`src/rtl/relu_vec_serializer.sv`:
```
// relu_vec_serializer
//   Buffers activation vectors from a ReLU layer (two-slot ping-pong store) and
//   streams them one element per beat over a valid/ready interface.
//
// Ports
//   clk        in   clock, rising edge
//   rst        in   asynchronous active-low reset
//   i_valid    in   one-cycle pulse, zin valid (no backpressure on the producer)
//   zin        in   NUM_NODES x DATA_WIDTH vector, element k at zin[k*DATA_WIDTH +: DATA_WIDTH]
//   o_valid    out  stream beat valid
//   o_data     out  current element
//   o_idx      out  element index within its vector
//   o_last     out  current element is index NUM_NODES-1
//   i_ready    in   downstream accepts the beat when o_valid && i_ready
//   o_space    out  a capture would be accepted (count < 2), advisory
//   o_overflow out  sticky, a vector was dropped
//
// Build option
//   SERIALIZER_SKIP_ZERO_EN : zero elements (except the last index) are not
//   presented; elem advances one per cycle over them regardless of i_ready.

module relu_vec_serializer #(
   parameter int DATA_WIDTH = 32,
   parameter int NUM_NODES  = 20,
   parameter int IDX_WIDTH  = $clog2(NUM_NODES)
) (
   input  logic                            clk,
   input  logic                            rst,
   input  logic                            i_valid,
   input  logic [NUM_NODES*DATA_WIDTH-1:0] zin,
   output logic                            o_valid,
   output logic [DATA_WIDTH-1:0]           o_data,
   output logic [IDX_WIDTH-1:0]            o_idx,
   output logic                            o_last,
   input  logic                            i_ready,
   output logic                            o_space,
   output logic                            o_overflow
);

   localparam logic [IDX_WIDTH-1:0] LastIdx = IDX_WIDTH'(NUM_NODES - 1);

   typedef enum logic {StIdle, StStream} state_t;

   state_t                r_state;
   logic [1:0]            r_count;
   logic                  r_wr_slot;
   logic                  r_rd_slot;
   logic [IDX_WIDTH-1:0]  r_elem;
   logic                  r_overflow;
   logic [DATA_WIDTH-1:0] r_slot [2][NUM_NODES];

   logic [DATA_WIDTH-1:0] w_cur;
   logic                  w_streaming;
   logic                  w_at_last;
   logic                  w_skip;
   logic                  w_fire;
   logic                  w_retire;
   logic                  w_capture;
   logic [1:0]            w_count_d;

   assign w_cur       = r_slot[r_rd_slot][r_elem];
   assign w_streaming = (r_state == StStream);
   assign w_at_last   = (r_elem == LastIdx);

`ifdef SERIALIZER_SKIP_ZERO_EN
   // The last index is always shown so every vector yields exactly one o_last beat.
   assign w_skip = w_streaming && (w_cur == '0) && !w_at_last;
`else
   assign w_skip = 1'b0;
`endif

   assign o_valid    = w_streaming && !w_skip;
   assign o_data     = w_cur;
   assign o_idx      = r_elem;
   assign o_last     = w_streaming && w_at_last;
   assign o_space    = (r_count != 2'd2);
   assign o_overflow = r_overflow;

   assign w_fire    = o_valid && i_ready;
   assign w_retire  = w_fire && w_at_last;
   // A retire frees a slot in the same cycle, so a full buffer can still capture.
   assign w_capture = i_valid && ((r_count != 2'd2) || w_retire);

   always_comb begin
      w_count_d = r_count;
      unique case ({w_capture, w_retire})
         2'b10:   w_count_d = r_count + 2'd1;
         2'b01:   w_count_d = r_count - 2'd1;
         default: w_count_d = r_count;
      endcase
   end

   always_ff @(posedge clk or negedge rst) begin
      if (!rst) begin
         r_state    <= StIdle;
         r_count    <= 2'd0;
         r_wr_slot  <= 1'b0;
         r_rd_slot  <= 1'b0;
         r_elem     <= '0;
         r_overflow <= 1'b0;
      end else begin
         r_count <= w_count_d;
         r_state <= (w_count_d != 2'd0) ? StStream : StIdle;

         if (w_capture) begin
            r_wr_slot <= ~r_wr_slot;
         end else if (i_valid) begin
            r_overflow <= 1'b1;
         end

         if (w_retire) begin
            r_elem    <= '0;
            r_rd_slot <= ~r_rd_slot;
         end else if (w_fire || w_skip) begin
            r_elem <= r_elem + IDX_WIDTH'(1);
         end
      end
   end

   // Slot storage; the capture target is never the slot being read unless that
   // slot retires in this same cycle, so write and read do not collide.
   always_ff @(posedge clk or negedge rst) begin
      if (!rst) begin
         for (int s = 0; s < 2; s++) begin
            for (int k = 0; k < NUM_NODES; k++) begin
               r_slot[s][k] <= '0;
            end
         end
      end else if (w_capture) begin
         for (int k = 0; k < NUM_NODES; k++) begin
            r_slot[r_wr_slot][k] <= zin[k*DATA_WIDTH +: DATA_WIDTH];
         end
      end
   end

endmodule

```
`config.mk`:
```
export PLATFORM = asap7
export DESIGN_NAME = relu_vec_serializer
export DESIGN_NICKNAME = d
export VERILOG_FILES = /design/src/rtl/relu_vec_serializer.sv
export SDC_FILE = /design/constraint.sdc
export NUM_CORES = 2
export LEC_CHECK = 0
export BUFFER_PORTS_ARGS = -buffer_cell BUFx2_ASAP7_75t_R
export CAP_MARGIN = 20
export CELL_PAD_IN_SITES_DETAIL_PLACEMENT = 0
export CELL_PAD_IN_SITES_GLOBAL_PLACEMENT = 1
export CORE_AREA = 2 2 46.7 46.9
export CORNER = BC
export DETAILED_ROUTE_END_ITERATION = 6
export DIE_AREA = 0 0 48.7 48.9
export GPL_ROUTABILITY_DRIVEN = 0
export PLACE_DENSITY_LB_ADDON = 0.1
export SYNTH_ARGS = -nofsm -noshare
export SYNTH_HDL_FRONTEND = slang
export SYNTH_SLANG_ARGS = --single-unit
```
`constraint.sdc`:
```
# times in ps, capacitances in fF
create_clock -name clk -period 300 [get_ports clk]
set_clock_uncertainty 20 [all_clocks]
set_input_delay 15 -clock clk [delete_from_list [all_inputs] [get_ports clk]]
set_output_delay 15 -clock clk [all_outputs]
set_load 1 [all_outputs]
```
==> flow_summary.ini <==
[run_status]
status = complete, but fails checks
failed_checks = negative hold slack, negative setup slack

[synthesis]
synth.ff_latch_count = 1291
yosys.area.top_type_share_pct = 50.2
synth-warning-count = 1
synth_area_um2 = 974
synthCells = 6737
yosys-top-cells-area = DFFASRHQNx1_ASAP7_75t_R 50%, AO21x1_ASAP7_75t_R 11%, NOR2x1_ASAP7_75t_R 7.8%
syn_area_per_cell_um2 = 0.145
synth_sequential_area_ratio_pct = 50.2
synthDominantAreaCellType = DFFASRHQNx1_ASAP7_75t_R
yosys.cell_types.count = 32

[floorplan]
dieArea_um2 = 2380
die-height_um = 48.9
die_w_um = 48.7
floorplan.rows = 165
core-area_um2 = 1990
floorplan.io_pins = 685
initial_core_util_pct = 49.0

[job]
max_cap_viol_count = 0

[power]
peakVddDrop_uv = 10100
leakagePower_nw = 794
cellPowerDensity_nw_per_um2 = 29000

[routing]
detail_route.wl_per_cell_um = 2.79
drt_iter0_markers = 2895
wl_m4_um = 6060
firstDrtPassIters = 6
post_drt_via_cell_ratio = 7.27
aggregate_routed_wire_length_um = 37300
route.m3.wl_um = 18600
antenna_left = 0
drc_violation_count_after_routing = 0
number_of_vias_after_detailed_routing = 97100
length_of_routed_wiring_on_m2_um = 10800

[worst_setup_path]
critPathLaunch = r_rd_slot
category_of_the_worst_setup_path_capture_point = output port
timing.critical_path.depth = 7
cp_slowest_cell = DFFASRHQNx1_ASAP7_75t_R
cpLargestDelayFamily = compound AO/OA/AOI/OAI gates
timing.critical_path.slowest_cell_delay_ps = 52
crit-reg2reg-launch = o_idx[0]
crit_fanout = 43
rr_worst_depth = 15
worstPathBufferInverterCount = 3
required_ps = 265
sort_of_element_at_the_start_of_the_critical_path = register
timing_worst_setup_path_type = register to output port
arrival_ps = 378
cp_cell_sequence = BUFx10, BUFx12f, OA211x2, OA33x2, AND4x1, OR3x2, BUFx2

[clock_network]
cts.reportedPaths.clkPinSlew_ps = 18
cts.root.buffer_cell = BUFx16f_ASAP7_75t_R
ctsHtreeMaxLevel = 3
cts-buffers-inserted = 72
tritoncts = built
ctsLongestPathBuffers = 3
numClockSinks = 1291
latest_clock_arrival_within_the_worst_skew_pair_ps = 80

[timing]
setup_repair_after_global_routing_missed_its_margin = yes
clock_period_minus_final_worst_setup_slack_ps = 413
final-setup-viol-count = 1294
final_critical_path_setup_slack_ps = -113
worstMarginPinSlew_ps = 190
fin_crit_sh_pct = 138
timing.hold.ws_ps = -3.02
maxSlewHeadroom_pct = 40.7
hold_violations = 13
fmax_ghz = 2.42
timing.final.max_slew_violations = 0

[global_routing]
via_count_of_the_first_global_routing_pass = 71900
globalRoute.totalOverflow = 0
pin_count_of_the_biggest_net_entering_global_routing = 121
grt_pass1_wl_um = 44700
grt_use_total_pct = 15.2

[placed_design]
placed_cells_incl_taps = 8961
placement.io_buffers = 684
hpwlAfterDp_um = 21900

[layout]
insertedDiodeCount = 0
final_core_util_pct = 74.2
syn_to_final_growth_pct = 51.3
num-nets-final = 13500
final_layout_size_suffix_gt1_share_pct = 53.3
non_filler_instance_count_after_layout = 13300

[worst_hold_path]
hold_path_depth = 8
worstHoldPathType = input pin to register
start_point_of_the_worst_min_delay_path = zin[521]
cells in the mapped netlist:
master	number
DFFASRHQNx1_ASAP7_75t_R	1291
AO21x1_ASAP7_75t_R	1219
NOR2x1_ASAP7_75t_R	874
OA211x2_ASAP7_75t_R	599
INVx1_ASAP7_75t_R	588
NAND2x1_ASAP7_75t_R	586
AND2x2_ASAP7_75t_R	455
BUFx2_ASAP7_75t_R	348
OR3x1_ASAP7_75t_R	141
AO21x2_ASAP7_75t_R	112
OR4x1_ASAP7_75t_R	74
OA21x2_ASAP7_75t_R	72
AND3x1_ASAP7_75t_R	60
BUFx12f_ASAP7_75t_R	57
BUFx4f_ASAP7_75t_R	52
BUFx6f_ASAP7_75t_R	43
BUFx3_ASAP7_75t_R	38
OR2x2_ASAP7_75t_R	26
OA33x2_ASAP7_75t_R	25
AND4x1_ASAP7_75t_R	24
AO22x1_ASAP7_75t_R	16
OAI21x1_ASAP7_75t_R	9
XNOR2x2_ASAP7_75t_R	7
AOI21x1_ASAP7_75t_R	5
AO221x1_ASAP7_75t_R	4
AO32x1_ASAP7_75t_R	4
INVx2_ASAP7_75t_R	3
AND2x4_ASAP7_75t_R	1
AND3x2_ASAP7_75t_R	1
INVx3_ASAP7_75t_R	1
NOR2x2_ASAP7_75t_R	1
TIEHIx1_ASAP7_75t_R	1
final cells by class:
cell class | instances | area [um^2]
Tap cell | 413 | 12.0
Multi-Input combinational cell | 4316 | 411
Inverter | 592 | 26.1
Clock inverter | 28 | 2.81
Timing Repair Buffer | 5320 | 440
Fill cell | 8905 | 513
Clock buffer | 97 | 36.0
Tie cell | 1291 | 56.5
Sequential cell | 1291 | 489
worst paths after layout:
check	end	slack (ps)
worst max-delay path	o_data[0]	-113
worst min-delay path	r_slot[745]	-3
worst max register to register	r_slot[1009]	-49
worst min register to register	r_slot[85]	28
max in group asynchronous	r_slot[1084]	121
min in group asynchronous	r_slot[89]	18
report_power, final:
part	internal, mW	switching (mW)	leakage (nW)
clock	3.65	2.50	39.1
sequential	11.0	2.42	148
combinational	12.3	10.9	607
total	26.9	15.8	794
routing by layer:
layer  track usage (%)  share of wire [%]
M2                34.2                 29
M5                3.93                4.8
M4                5.97                 16
M7                   0              0.064
M3                30.5                 50
M6                   0              0.048
cell usage in the layout, fill, tap and decap left out, types with 30 or more instances in the layout:
cell,netlist,layout
DFFASRHQNx1_ASAP7_75t_R,1291,1291
OR3x1_ASAP7_75t_R,141,135
BUFx12f_ASAP7_75t_R,57,155
OA211x2_ASAP7_75t_R,599,599
AND2x2_ASAP7_75t_R,455,424
AO21x2_ASAP7_75t_R,112,116
NOR2x1_ASAP7_75t_R,874,782
NOR2x2_ASAP7_75t_R,1,93
AND3x1_ASAP7_75t_R,60,41
AO21x1_ASAP7_75t_R,1219,1215
INVx1_ASAP7_75t_R,588,587
BUFx24_ASAP7_75t_R,0,75
BUFx2_ASAP7_75t_R,348,4726
NAND2x1_ASAP7_75t_R,586,585
TIEHIx1_ASAP7_75t_R,1,1291
BUFx4f_ASAP7_75t_R,52,30
OR4x1_ASAP7_75t_R,74,74
OA21x2_ASAP7_75t_R,72,72
AND2x4_ASAP7_75t_R,1,33
BUFx6f_ASAP7_75t_R,43,144
BUFx3_ASAP7_75t_R,38,215
through the flow:
step	power (mW)	hold WS [ps]	area, um^2	setup WS (ps)	setup TNS [ps]
after floorplan	28.9	-21.9	1030	36.2	0
after global placement	32.1	3.05	1080	-11.2	-242
after detailed placement	32.2	2.60	1080	-12.4	-318
after CTS	40.0	-80.0	1280	-106	-25486
after global routing	43.6	-7.39	1470	-118	-44979
final	42.8	-3.02	1470	-113	-35572
state kept, by name (all words and copies together), names as in the netlist:
register,count
r_slot,1280
o_idx,5
r_count,2
o_overflow,1
r_rd_slot,1
r_state,1
r_wr_slot,1
timing repair:
action	in CTS	in global routing
hold buffers	1836	2225
endpoints found under the setup margin	689	1302
setup buffers	51	59
endpoints found under the hold margin	2281	1187
gates cloned	36	60
pin swaps	47	68
cells by family after synthesis:
kind of cell,share of synthesized area (%)
and+or+nand+nor,20.3
other,0.00449
buffers and inverters,8.41
DFF,50.2
AOI/OAI and AO/OA,20.9
xor gates and xnor gates,0.115
worst min-delay path, delay by kind of cell:
| family | cells | cell delay [ps] |
|---|---|---|
| compound gates | 1 | 14 |
| buf+inv | 7 | 83 |
No activity file was read; power rests on OpenSTA's default activity.
